[config.mk]
export PLATFORM = ihp-sg13g2
export DESIGN_NAME = nvme_doorbell_arbiter
export DESIGN_NICKNAME = d
export VERILOG_FILES = /design/src/rtl/nvme_doorbell_arbiter.sv
export SDC_FILE = /design/constraint.sdc
export NUM_CORES = 1
export LEC_CHECK = 0
export CAP_MARGIN = 30
export CORE_ASPECT_RATIO = 1.5
export CORE_MARGIN = 18
export CORE_UTILIZATION = 60
export CTS_CLUSTER_SIZE = 5
export DETAILED_ROUTE_END_ITERATION = 7
export DONT_BUFFER_PORTS = 1
export GPL_ROUTABILITY_DRIVEN = 0
export PLACE_DENSITY = 0.79
export SLEW_MARGIN = 0
export SYNTH_ARGS = -nofsm -noshare
export SYNTH_HDL_FRONTEND = slang
export SYNTH_SLANG_ARGS = --single-unit
[constraint.sdc]
create_clock -name user_clk -period 2.9 [get_ports user_clk]
set_input_delay 0.29 -clock user_clk [delete_from_list [all_inputs] [get_ports user_clk]]
set_output_delay 0.29 -clock user_clk [all_outputs]
set_load 0.05 [all_outputs]
[src/rtl/nvme_doorbell_arbiter.sv]
// Round-robin doorbell arbiter: coalesces SQ-tail/CQ-head updates per slot and issues one write at a time.
// Strobe-to-request latency 2 cycles; stalls in WAIT until the matching done (bounded by a watchdog under DB_ARB_TIMEOUT_EN).
module nvme_doorbell_arbiter #(
  parameter int          NUM_Q   = 4,
  parameter logic [63:0] DB_BASE = 64'h1000,
  parameter int          DSTRD   = 0,
  parameter int          VAL_W   = 16
) (
  input  logic                     user_clk,
  input  logic                     user_reset_n,
  input  logic                     en,
  input  logic [NUM_Q-1:0]         sq_upd,
  input  logic [NUM_Q*VAL_W-1:0]   sq_tail,
  input  logic [NUM_Q-1:0]         cq_upd,
  input  logic [NUM_Q*VAL_W-1:0]   cq_head,
  output logic                     write_sqtdbl,
  output logic [63:0]              sqt_addr,
  output logic                     write_cqhdbl,
  output logic [63:0]              cqh_addr,
  output logic [31:0]              db_value,
  input  logic                     write_sqtdbl_done,
  input  logic                     write_cqhdbl_done,
  output logic                     busy,
`ifdef DB_ARB_TIMEOUT_EN
  output logic                     db_timeout,
`endif
  output logic [2*NUM_Q-1:0]       pending
);

  localparam int NS = 2 * NUM_Q;
  localparam int SW = $clog2(NS);

  typedef enum logic [1:0] {ST_IDLE, ST_ISSUE, ST_WAIT} state_t;

  state_t           r_state;
  logic [NS-1:0]    r_pending;
  logic [VAL_W-1:0] r_value [NS];
  logic [SW-1:0]    r_rr_ptr;
  logic [SW-1:0]    r_gnt_slot;

  logic             w_gnt_vld;
  logic [SW-1:0]    w_gnt_slot;
  logic             w_grant;
  logic             w_done;
  logic             w_retry;
  logic [63:0]      w_addr;
  logic [NS-1:0]    w_set;
  logic [NS-1:0]    w_clr;
  logic [NS-1:0]    w_rset;

  function automatic logic [SW-1:0] wrap_slot(input int s);
    return SW'((s >= NS) ? s - NS : s);
  endfunction

  // Lowest offset from rr_ptr wins: scan downward so the nearest pending slot overwrites.
  always_comb begin
    w_gnt_vld  = 1'b0;
    w_gnt_slot = '0;
    for (int i = NS - 1; i >= 0; i--) begin
      if (r_pending[wrap_slot(int'(r_rr_ptr) + i)]) begin
        w_gnt_vld  = 1'b1;
        w_gnt_slot = wrap_slot(int'(r_rr_ptr) + i);
      end
    end
  end

  always_comb begin
    w_set = '0;
    for (int q = 0; q < NUM_Q; q++) begin
      w_set[2*q]   = sq_upd[q];
      w_set[2*q+1] = cq_upd[q];
    end
  end

  assign w_grant = (r_state == ST_IDLE) && en && w_gnt_vld;
  assign w_done  = (r_state == ST_WAIT) &&
                   (r_gnt_slot[0] ? write_cqhdbl_done : write_sqtdbl_done);
  assign w_addr  = DB_BASE + (64'(w_gnt_slot) << (2 + DSTRD));
  assign w_clr   = w_grant ? (NS'(1) << w_gnt_slot) : '0;
  assign w_rset  = w_retry ? (NS'(1) << r_gnt_slot) : '0;
  assign busy    = (r_state != ST_IDLE);
  assign pending = r_pending;

`ifdef DB_ARB_TIMEOUT_EN
  logic [15:0] r_wdog;
  assign w_retry = (r_state == ST_WAIT) && !w_done && (r_wdog == 16'hFFFF);
`else
  assign w_retry = 1'b0;
`endif

  // A strobe landing on the slot being granted keeps it pending with the newer value.
  always_ff @(posedge user_clk or negedge user_reset_n) begin
    if (!user_reset_n) begin
      r_pending <= '0;
      for (int s = 0; s < NS; s++) r_value[s] <= '0;
    end else begin
      r_pending <= (r_pending & ~w_clr) | w_set | w_rset;
      for (int q = 0; q < NUM_Q; q++) begin
        if (sq_upd[q]) r_value[2*q]   <= sq_tail[q*VAL_W +: VAL_W];
        if (cq_upd[q]) r_value[2*q+1] <= cq_head[q*VAL_W +: VAL_W];
      end
    end
  end

  always_ff @(posedge user_clk or negedge user_reset_n) begin
    if (!user_reset_n) begin
      r_state      <= ST_IDLE;
      r_rr_ptr     <= '0;
      r_gnt_slot   <= '0;
      write_sqtdbl <= 1'b0;
      write_cqhdbl <= 1'b0;
      sqt_addr     <= '0;
      cqh_addr     <= '0;
      db_value     <= '0;
`ifdef DB_ARB_TIMEOUT_EN
      r_wdog       <= '0;
      db_timeout   <= 1'b0;
`endif
    end else begin
      write_sqtdbl <= 1'b0;
      write_cqhdbl <= 1'b0;
`ifdef DB_ARB_TIMEOUT_EN
      db_timeout   <= 1'b0;
`endif
      case (r_state)
        ST_IDLE: begin
          if (w_grant) begin
            r_gnt_slot <= w_gnt_slot;
            db_value   <= 32'(r_value[w_gnt_slot]);
            if (w_gnt_slot[0]) cqh_addr <= w_addr;
            else               sqt_addr <= w_addr;
            r_state    <= ST_ISSUE;
          end
        end
        ST_ISSUE: begin
          write_sqtdbl <= !r_gnt_slot[0];
          write_cqhdbl <= r_gnt_slot[0];
          r_rr_ptr     <= wrap_slot(int'(r_gnt_slot) + 1);
`ifdef DB_ARB_TIMEOUT_EN
          r_wdog       <= '0;
`endif
          r_state      <= ST_WAIT;
        end
        ST_WAIT: begin
          if (w_done) begin
            sqt_addr <= '0;
            cqh_addr <= '0;
            r_state  <= ST_IDLE;
          end
`ifdef DB_ARB_TIMEOUT_EN
          else if (w_retry) begin
            sqt_addr   <= '0;
            cqh_addr   <= '0;
            db_timeout <= 1'b1;
            r_state    <= ST_IDLE;
          end else begin
            r_wdog <= r_wdog + 16'd1;
          end
`endif
        end
        default: r_state <= ST_IDLE;
      endcase
    end
  end

endmodule

==> results of run 1 <==
[final cells by class]
type / count / area (um^2)
tie cells: 136 / 987.0
flip-flops and latches: 170 / 8328
clock inverters: 10 / 54.43
repair buffers: 57 / 435.5
clock buffers: 49 / 1504
fillers: 1270 / 9801
inverters: 17 / 92.53
multi-input cells: 457 / 6721
[cells by family (layout without fill, tap and decap cells)]
family                    after synthesis  in the layout  share of synthesized area, %
xor gates and xnor gates                2              2                        0.1715
buffers and inverters                 217            133                         11.08
muxes                                 211            211                         25.44
DFF                                   170            170                         49.19
AOI/OAI and AO/OA                      99             99                         6.318
and+or+nand+nor                       145            145                         7.759
other                                   1            136                       0.04287
[where the power goes]
part           switching, mW  internal (mW)
clock network          0.749           1.64
registers              0.489           3.64
logic                   1.40           1.38
total                   2.63           6.67
[path summary, 6_finish.rpt]
check / to / cells past startpoint
min in group asynchronous: sqt_addr[2] / 0
worst min register to register: r_value[77] / 2
max in group asynchronous: r_value[89] / 0
worst max register to register: db_value[8] / 12
worst min-delay path: r_value[125] / 1
worst max-delay path: db_value[8] / 12
[per-layer routing]
metal,global-route usage (%),part of all wire (%),vias up
Metal5,0,0.080,-
Metal4,1.122,5.9,4
Metal3,16.40,41,264
Metal2,31.44,53,2877
Metal1,-,-,2945
[worst max-delay path: cells and delay by family, from the launching register on]
family	cells	cell delay, ns
multiplexers	2	0.48
AO/OA/AOI/OAI	2	0.51
buffers and inverters	3	0.54
AND/OR/NAND/NOR	5	0.65
flip-flops	1	0.24
[cells in the final DEF (no fill, tap or decap), types with 20 or more instances in the layout]
| cell type | instances |
|---|---|
| buf_1 | 48 |
| inv_1 | 27 |
| a22oi_1 | 22 |
| nor2b_1 | 21 |
| tielo | 136 |
| mux2_1 | 187 |
| mux4_1 | 24 |
| dfrbpq_1 | 170 |
| o21ai_1 | 29 |
| nor2_1 | 23 |
| a21o_1 | 20 |
| nand2_1 | 21 |
| buf_8 | 33 |
[flip-flops by register name, summed over array words and instances, names as in the netlist]
register and count:
db_value 16, r_value 128, write_cqhdbl 1, write_sqtdbl 1, sqt_addr 4, r_state 2, r_gnt_slot 3, cqh_addr 4
r_rr_ptr 3, pending 8
[metrics by stage]
step	setup WS [ns]	hold WS (ns)	instance area (um^2)	util [%]	instances
2_1_floorplan	0.9908	0.2712	17910	-	980
3_3_place_gp	0.4321	0.2822	16560	59.32	837
3_5_place_dp	0.4013	0.2972	16560	59.32	837
4_1_cts	0.3971	0.006872	18120	64.90	896
5_1_grt	0.1684	0.003662	18120	64.90	896
6_report	0.3398	0.01982	18120	64.90	896
==> summary.md, run 1 <==
| Metric | Value |
|---|---|
| Status | `finished, violations left` |
| Failing checks | `fanout limit` |
| CTS tree | `built` |
| Deepest clock path buffer count | `3` |
| Vias in the first global route | `6150` |
| Avg Inst Size Synth | `20.04 um^2` |
| Post-synth cell types | `34` |
| Wire per inst | `41.69 um` |
| Post-route antenna net violation count | `0` |
| Flops & latches, synth | `170` |
| Clock skew | `0.007199 ns` |
| DRC Markers | `0` |
| Most common cell in the netlist | `mux2_1` |
| Worst Hold Class | `in2reg` |
| R2R Setup Slk | `0.34 ns` |
| First-pass GRT wire length | `53320 um` |
| N_taps | `0` |
| MaxCap Viol Count | `0` |
| Synth Instances | `845` |
| CTS buffer count | `49` |
| Crit. Startpoint | `r_rr_ptr[0]` |
| YS warnings | `1` |
| Drt via density | `6.797` |
| Clock-pin slew on the worst setup and hold paths | `0.03 ns` |
| Post-synth top area share | `49.19%` |
| Final wirelength | `37350 um` |
| Synth Flop Type | `dfrbpq_1` |
| Remaining Overflow, GRT | `0` |
| Crit-path slowest cell | `mux2_1` |
| Power Total | `9.301 mW` |
| Post-Syn Area | `0.01693 mm^2` |
| Commonest cells post-synth | `mux2_1 (187), dfrbpq_1 (170), buf_1 (160), o21ai_1 (29), mux4_1 (24)` |
| Critical Path AT | `2.80 ns` |
| Post-DP HPWL | `29570 um` |
| Antenna cells | `0` |
| Root buffer cell | `buf_8` |
| Worst Setup End Kind | `flop` |
| Die W | `173.2 um` |
| Leakage | `745.8 nW` |
| Final nets | `1029` |
| Metal2 WL | `19700 um` |
| Slew @ Worst Pin | `0.4801 ns` |
| Starting Density | `60.64%` |
| Largest cells by area after synthesis | `dfrbpq_1 (49%), mux2_1 (20%), buf_1 (6.9%)` |
| Layout overhead on the synthesized area | `7.029%` |
| # hold bufs at CTS | `0` |
| Fin crit share | `88.28%` |
| Row count | `54` |
| Worst path required time | `3.14 ns` |
| DR WL Metal3 | `15410 um` |
| PD cells | `513.2 mW/mm^2` |
| Setup TNS | `0 ns` |
| Final Hold Viols | `0` |
| Clk Latency, worst-skew pair | `0.37 ns` |
| Gr usage total | `11.71%` |
| Share of cells above drive strength 1 | `7.478%` |
| TritonCTS Sinks | `170` |
| Post-cts repair resize count | `0` |
| Yosys top cell by area | `dfrbpq_1` |
| Initial antenna violation count | `0` |
| Largest net degree at the start of global routing | `171` |
| 1st-iter DRT viols | `499` |
| Worst Path Max Fanout | `8` |
| Drt pass-1 iters | `5` |
| Max-fanout violation count | `1` |
| Die area | `0.04186 mm^2` |
| Port Buffers | `0` |
| Critical Path Max Stage Delay | `0.28 ns` |
| Crit path cell chain | `buf_1 -> mux2_1 -> a22oi_1 -> nand4_1 -> nand3_1 -> and2_1 -> a21o_1 -> buf_2 -> buf_2 -> mux2_1 -> nor2b_1 -> nor4_1` |
| H-Tree Depth | `5` |
| Critical R2R Launch | `r_rr_ptr[0]` |
| Startpoint types | `flop` |
| Tmin final | `2.560 ns` |
| RSZ-0062 raised after global routing | `no` |
| Crit Path Category | `reg2reg` |
| Max frequency | `390.6 MHz` |
| Post-CTS setup buffer count | `0` |
| HP Start | `sq_upd[0]` |
| Die Y | `241.7 um` |
| DR WL Metal4 | `2210 um` |
| Max IR drop VDD | `0.005351 V` |
| CORE AREA | `0.02792 mm^2` |
| Seq/Total Area, Yosys | `49.19%` |
| Final setup vio count | `0` |
| Rel. slew slack | `80.85%` |
| DR vias | `6090` |
| Max-slew violations | `0` |
| IO Pins | `312` |
Note: power is estimated with default switching activity, not from simulation.
==> inputs of run 2 (changes only) <==
--- a/config.mk
+++ b/config.mk
@@ -8,12 +8,12 @@
 export CAP_MARGIN = 30
 export CORE_ASPECT_RATIO = 1.5
 export CORE_MARGIN = 18
-export CORE_UTILIZATION = 60
+export CORE_UTILIZATION = 56
 export CTS_CLUSTER_SIZE = 5
 export DETAILED_ROUTE_END_ITERATION = 7
 export DONT_BUFFER_PORTS = 1
 export GPL_ROUTABILITY_DRIVEN = 0
-export PLACE_DENSITY = 0.79
+export PLACE_DENSITY = 0.74
 export SLEW_MARGIN = 0
 export SYNTH_ARGS = -nofsm -noshare
 export SYNTH_HDL_FRONTEND = slang
==> run 2 against run 1 <==
- the run still ends with fanout limit unresolved
- core utilization decreased by 4.4 points
- clock power about the same
- critical path depth decreased by 1
- global-route usage down 0.40 points
- clock-buffer cell count is the same
- final area about the same
- final cell count fell by 0.22%
- critical endpoint is now db_value[15]
==> summary.md, run 2 (synthesis results as in run 1) <==
| Metric | Value |
|---|---|
| Status | `finished, violations left (unchanged)` |
| Failing checks | `fanout limit (unchanged)` |
| Post-DP HPWL | `30070 um (was 29570 um)` |
| Clk Latency, worst-skew pair | `0.37 ns (about the same)` |
| Place WS | `0.3830 ns (was 0.4013 ns)` |
| Row count | `56 (was 54)` |
| Crit Path Category | `reg2reg (unchanged)` |
| CTS tree | `built (unchanged)` |
| Final nets | `1027 (was 1029)` |
| Worst Path Max Fanout | `8 (unchanged)` |
| Rel. slew slack | `83.86% (was 80.85%)` |
| N_taps | `0 (unchanged)` |
| Most frequent CP cell | `buf_1` |
| Final Hold Viols | `0 (unchanged)` |
| Buf+Inv Stages, Crit Path | `3 (unchanged)` |
| IO Pins | `312 (unchanged)` |
| Filler instances | `1400 (was 1270)` |
| Max-slew violations | `0 (unchanged)` |
| Port Buffers | `0 (unchanged)` |
| DR WL Metal4 | `1654 um (was 2210 um)` |
| Crit-path slowest cell | `buf_1 (was mux2_1)` |
| Post-CTS setup buffer count | `0 (unchanged)` |
| Area of the multi-input gates | `0.006721 mm^2 (unchanged)` |
| Critical Path AT | `2.81 ns (was 2.80 ns)` |
| First-pass GRT wire length | `54370 um (was 53320 um)` |
| Startpoint types | `flop (unchanged)` |
| Drt via density | `6.885 (was 6.797)` |
| Clock skew | `0.007455 ns (was 0.007199 ns)` |
| RSZ-0062 raised after global routing | `no (unchanged)` |
| Layout overhead on the synthesized area | `7.019% (was 7.029%)` |
| Die W | `178.0 um (was 173.2 um)` |
| Reg area | `0.008328 mm^2 (unchanged)` |
| Remaining Overflow, GRT | `0 (unchanged)` |
| Max IR drop VDD | `0.01381 V (was 0.005351 V)` |
| Worst Hold Class | `in2reg (unchanged)` |
| Top reg by flops | `r_value (unchanged)` |
| Critical Path Max Stage Delay | `0.33 ns (was 0.28 ns)` |
| Fin crit share | `88.66% (was 88.28%)` |
| DR WL Metal3 | `16130 um (was 15410 um)` |
| Setup ws final | `0.3290 ns (was 0.3398 ns)` |
| Power Total | `9.362 mW (was 9.301 mW)` |
| CORE AREA | `0.02997 mm^2 (was 0.02792 mm^2)` |
| Slew @ Worst Pin | `0.4046 ns (was 0.4801 ns)` |
| Commonest non-fill, non-tap cells in the layout | `mux2_1 (187), dfrbpq_1 (170), tielo (136) (unchanged)` |
| PD cells | `516.7 mW/mm^2 (was 513.2 mW/mm^2)` |
| Share of cells above drive strength 1 | `7.159% (was 7.478%)` |
| Starting Density | `56.49% (was 60.64%)` |
| Final wirelength | `38330 um (was 37350 um)` |
| 1st-iter DRT viols | `419 (was 499)` |
| Placed inst area | `0.01655 mm^2 (was 0.01656 mm^2)` |
| Placed cells | `834 (was 837)` |
| Largest delay share family, worst path | `buffers and inverters (was simple AND/OR/NAND/NOR gates)` |
| Worst Setup End Kind | `flop (unchanged)` |
| Antenna cells | `0 (unchanged)` |
| # hold bufs at CTS | `0 (unchanged)` |
| Commonest non-fill, non-tap cell in the layout | `mux2_1 (unchanged)` |
| Final Non-Filler Cells | `894 (was 896)` |
| Tmin final | `2.571 ns (was 2.560 ns)` |
| Max-fanout violation count | `1 (unchanged)` |
| Root buffer cell | `buf_8 (unchanged)` |
| Worst path required time | `3.14 ns (about the same)` |
| H-Tree Depth | `5 (unchanged)` |
| DRC Markers | `0 (unchanged)` |
| Die area | `0.04431 mm^2 (was 0.04186 mm^2)` |
| Max reg flops | `128 (unchanged)` |
| Drt pass-1 iters | `5 (unchanged)` |
| Crit path cell chain | `buf_1 -> buf_1 -> and2_1 -> a22oi_1 -> nor4_1 -> a22oi_1 -> a21oi_2 -> or2_1 -> buf_1 -> mux4_1 -> mux2_1 (was buf_1 -> mux2_1 -> a22oi_1 -> nand4_1 -> nand3_1 -> and2_1 -> a21o_1 -> buf_2 -> buf_2 -> mux2_1 -> nor2b_1 -> nor4_1)` |
| Post-cts repair resize count | `0 (unchanged)` |
| Deepest clock path buffer count | `3 (unchanged)` |
| Vias in the first global route | `6347 (was 6150)` |
| MaxCap Viol Count | `0 (unchanged)` |
| Max frequency | `388.9 MHz (was 390.6 MHz)` |
| Final Hold Slack | `0.01051 ns (was 0.01982 ns)` |
| Final Core Density | `60.45% (was 64.90%)` |
| Metal2 WL | `20540 um (was 19700 um)` |
| CTS buffer count | `49 (unchanged)` |
| Post-route antenna net violation count | `0 (unchanged)` |
| Wire per inst | `42.87 um (was 41.69 um)` |
| Largest net degree at the start of global routing | `171 (unchanged)` |
| Cell area after layout | `0.01812 mm^2 (about the same)` |
| Setup TNS | `0 ns (unchanged)` |
| Clock-pin slew on the worst setup and hold paths | `0.03 ns (about the same)` |
| Leakage | `882.9 nW (was 745.8 nW)` |
| Final setup vio count | `0 (unchanged)` |
| Initial antenna violation count | `0 (unchanged)` |
| Gr usage total | `11.32% (was 11.71%)` |
| Die Y | `249.0 um (was 241.7 um)` |
| DR vias | `6155 (was 6090)` |
| TritonCTS Sinks | `170 (unchanged)` |
[run 2: path summary, 6_finish.rpt]
path	startpoint	end	slack, ns	depth (start not counted)
worst max register to register	r_rr_ptr[0]	db_value[15]	0.33	11
min in group asynchronous	user_reset_n	r_value[34]	0.04	0
max in group asynchronous	user_reset_n	db_value[9]	2.75	0
worst min-delay path	cq_upd[1]	r_value[77]	0.01	1
worst max-delay path	r_rr_ptr[0]	db_value[15]	0.33	11
worst min register to register	r_value[93]	r_value[93]	0.30	2
[run 2: metal layers]
metal	global-route usage (%)	share of wire, %	vias to the layer above
Metal5	0	0.021	-
Metal4	0.7232	4.3	2
Metal3	16.08	42	219
Metal2	29.99	54	3001
Metal1	-	-	2933
[run 2: layout make-up]
type                    count  area share (%)
clock buffers              49           8.301
clock inverters            10          0.3004
inverters                  17          0.5107
multi-input cells         457           37.09
flip-flops and latches    170           45.96
tie cells                 136           5.447
repair buffers             55           2.393
[run 2: power breakdown]
part,switching [mW],internal (mW)
sequential,0.501,3.64
clock,0.769,1.65
combinational,1.43,1.38
==> inputs of run 3 (changes only) <==
==> constraint.sdc (replaced) <==
create_clock -name user_clk -period 2.9 [get_ports user_clk]
set_input_delay 0.145 -clock user_clk [delete_from_list [all_inputs] [get_ports user_clk]]
set_output_delay 0.145 -clock user_clk [all_outputs]
set_load 0.05 [all_outputs]
==> run 3 against run 2 <==
- the run ends with hold timing, fanout limit unresolved
- critical path depth up 1
- via count up 13%
- final area up 14%
- power up 2.2%
- maximum frequency up 1.2%
- sequential power about the same
- clock skew up 0.0055 ns
- sequential cell count unchanged
- core utilization up 8.3 points
- clock power about the same
- first-iteration DRC count up 30%
- worst setup slack better by 0.031 ns
==> summary.md, run 3 (synthesis results as in run 1) <==
| Metric | Value |
|---|---|
| Gr usage total | `12.27% (was 11.32%)` |
| IO Pins | `312 (unchanged)` |
| R2r worst-path depth | `12 (was 11)` |
| Tmin final | `2.540 ns (was 2.571 ns)` |
| Clk Latency, worst-skew pair | `0.37 ns (about the same)` |
| Share of cells above drive strength 1 | `6.049% (was 7.159%)` |
| Power Total | `9.567 mW (was 9.362 mW)` |
| DRC Markers | `0 (unchanged)` |
| Top reg by flops | `r_value (unchanged)` |
| Rel. slew slack | `83.96% (was 83.86%)` |
| Final Core Density | `68.72% (was 60.45%)` |
| Crit path depth | `12 (was 11)` |
| Clock power frac | `25.4% (was 25.8%)` |
| Comb pwr share | `31.3% (was 30.0%)` |
| Crit Path Category | `reg2reg (unchanged)` |
| Initial antenna violation count | `0 (unchanged)` |
| Die W | `178.0 um (unchanged)` |
| Final nets | `1191 (was 1027)` |
| Max-fanout violation count | `1 (unchanged)` |
| Crit path cell chain | `buf_1 -> buf_1 -> nor2_2 -> a22oi_1 -> a21oi_1 -> o21ai_1 -> a21oi_2 -> a21oi_2 -> buf_1 -> mux2_1 -> mux4_1 -> mux2_1 (was buf_1 -> buf_1 -> and2_1 -> a22oi_1 -> nor4_1 -> a22oi_1 -> a21oi_2 -> or2_1 -> buf_1 -> mux4_1 -> mux2_1)` |
| Placed inst area | `0.01655 mm^2 (unchanged)` |
| Startpoint types | `flop (unchanged)` |
| Critical Path AT | `2.79 ns (was 2.81 ns)` |
| CTS tree | `built (unchanged)` |
| 1st-iter DRT viols | `546 (was 419)` |
| Largest net degree at the start of global routing | `141 (was 171)` |
| R2R Setup Slk | `0.36 ns (was 0.33 ns)` |
| Post-DP HPWL | `30070 um (unchanged)` |
| Starting Density | `56.49% (unchanged)` |
| Max IR drop VDD | `0.01386 V (was 0.01381 V)` |
| Worst reg2reg path endpoint | `db_value[2] (was db_value[15])` |
| Largest delay share family, worst path | `compound AO/OA/AOI/OAI gates (was buffers and inverters)` |
| Worst Path Max Fanout | `8 (unchanged)` |
| Remaining Overflow, GRT | `0 (unchanged)` |
| Status | `finished, violations left (unchanged)` |
| MaxCap Viol Count | `0 (unchanged)` |
| Crit-path slowest cell | `dfrbpq_1 (was buf_1)` |
| Critical Path Max Stage Delay | `0.30 ns (was 0.33 ns)` |
| H-Tree Depth | `5 (unchanged)` |
| Max reg flops | `128 (unchanged)` |
| Critical R2R Launch | `r_rr_ptr[2] (was r_rr_ptr[0])` |
| Wire per inst | `40.36 um (was 42.87 um)` |
| Post-route antenna net violation count | `0 (unchanged)` |
| RSZ-0062 raised after global routing | `no (unchanged)` |
| Setup ws final | `0.3601 ns (was 0.3290 ns)` |
| Commonest non-fill, non-tap cell in the layout | `mux2_1 (unchanged)` |
| Worst Setup End Kind | `flop (unchanged)` |
| Final wirelength | `42710 um (was 38330 um)` |
| Worst Hold Class | `in2async (was in2reg)` |
| Final setup vio count | `0 (unchanged)` |
| Vias in the first global route | `7065 (was 6347)` |
| Drt via density | `6.595 (was 6.885)` |
| Worst path required time | `3.15 ns (was 3.14 ns)` |
| Row count | `56 (unchanged)` |
| Deepest clock path buffer count | `3 (unchanged)` |
| Sw power | `2.790 mW (was 2.697 mW)` |
| Antenna cells | `0 (unchanged)` |
| Max frequency | `393.7 MHz (was 388.9 MHz)` |
| Switching Share | `29.17% (was 28.81%)` |
| Failing checks | `hold timing, fanout limit (was fanout limit)` |
| Post-CTS setup buffer count | `0 (unchanged)` |
| First-pass GRT wire length | `59640 um (was 54370 um)` |
| Commonest non-fill, non-tap cells in the layout | `mux2_1 (187), dfrbpq_1 (170), dlygate4sd3_1 (143) (was mux2_1 (187), dfrbpq_1 (170), tielo (136))` |
| Final Non-Filler Cells | `1058 (was 894)` |
| Leakage | `789.0 nW (was 882.9 nW)` |
| Die Y | `249.0 um (unchanged)` |
| Port Buffers | `0 (unchanged)` |
| Setup TNS | `0 ns (unchanged)` |
| Fin crit share | `87.58% (was 88.66%)` |
| Clock-pin slew on the worst setup and hold paths | `0.03 ns (about the same)` |
| TritonCTS Sinks | `170 (unchanged)` |
| Crit. Startpoint | `r_rr_ptr[2] (was r_rr_ptr[0])` |
| DR vias | `6978 (was 6155)` |
| Root buffer cell | `buf_8 (unchanged)` |
| Place WS | `0.3830 ns (unchanged)` |
| Placed cells | `834 (unchanged)` |
| Die area | `0.04431 mm^2 (unchanged)` |
| Clock skew | `0.01298 ns (was 0.007455 ns)` |
| Buf+Inv Stages, Crit Path | `3 (unchanged)` |
| Internal power | `6.776 mW (was 6.664 mW)` |
| Max-slew violations | `0 (unchanged)` |
| Final Hold Slack | `-0.08306 ns (was 0.01051 ns)` |
| Part of the power in registers | `43.3% (was 44.2%)` |
| CTS buffer count | `49 (unchanged)` |
| Most frequent CP cell | `buf_1 (unchanged)` |
| Critical Path Sink | `db_value[2] (was db_value[15])` |
| Layout overhead on the synthesized area | `21.66% (was 7.019%)` |
| Cell area after layout | `0.02060 mm^2 (was 0.01812 mm^2)` |
| N_taps | `0 (unchanged)` |
| Slew @ Worst Pin | `0.4021 ns (was 0.4046 ns)` |
| PD cells | `464.4 mW/mm^2 (was 516.7 mW/mm^2)` |
| Final Hold Viols | `128 (was 0)` |
| CORE AREA | `0.02997 mm^2 (unchanged)` |
| Drt pass-1 iters | `4 (was 5)` |
## run 3: changes by cell type in the layout (fill, tap and decap cells not counted)
cell / change
buf_1: +22
dlygate4sd3_1: +142
## run 3: what timing repair did
item,CTS,global route
hold buffers,141,2
resized for setup,0,0
endpoints found under the hold margin,141,1
## run 3: worst reg2reg max path, stage delays in order, from the launching register on
cell	delay, ns
dfrbpq_1	0.30
buf_1	0.21
buf_1	0.19
nor2_2	0.10
a22oi_1	0.19
a21oi_1	0.12
o21ai_1	0.13
a21oi_2	0.10
a21oi_2	0.21
buf_1	0.30
mux2_1	0.25
mux4_1	0.21
mux2_1	0.11
## run 3: layout make-up
class | count | area (um^2)
Clock inverter | 10 | 54.43
Tie cell | 136 | 987.0
Inverter | 17 | 92.53
Sequential cell | 170 | 8328
Clock buffer | 49 | 1504
Timing Repair Buffer | 219 | 2912
Fill cell | 1192 | 9375
Multi-Input combinational cell | 457 | 6721
## run 3: power by group through the flow
stage,clock network [mW],logic (mW),registers (mW)
final,2.43,3.00,4.14
after global routing,2.55,3.18,4.18
after CTS,2.43,2.94,4.14
after detailed placement,0,2.77,4.16
after global placement,0,2.71,4.15
after floorplan,0,2.54,4.04
## run 3: worst min-delay path by stage
stage | slack [ns] | startpoint | endpoint | cells past startpoint
5_1_grt | 0.01 | user_reset_n | r_value[54] | 0
2_1_floorplan | 0.24 | user_reset_n | cqh_addr[12] | 0
6_report | -0.08 | user_reset_n | r_value[38] | 0
3_3_place_gp | 0.24 | sq_upd[1] | r_value[93] | 1
4_1_cts | 0.001 | user_reset_n | r_value[56] | 0
3_5_place_dp | 0.25 | sq_upd[1] | r_value[93] | 1
## run 3: layer usage
layer	up-vias	wire length [um]	global-route usage, %
Metal1	3274	-	-
Metal2	3432	23160	33.54
Metal3	262	17350	16.62
Metal4	10	2159	0.7935
Metal5	-	36	0
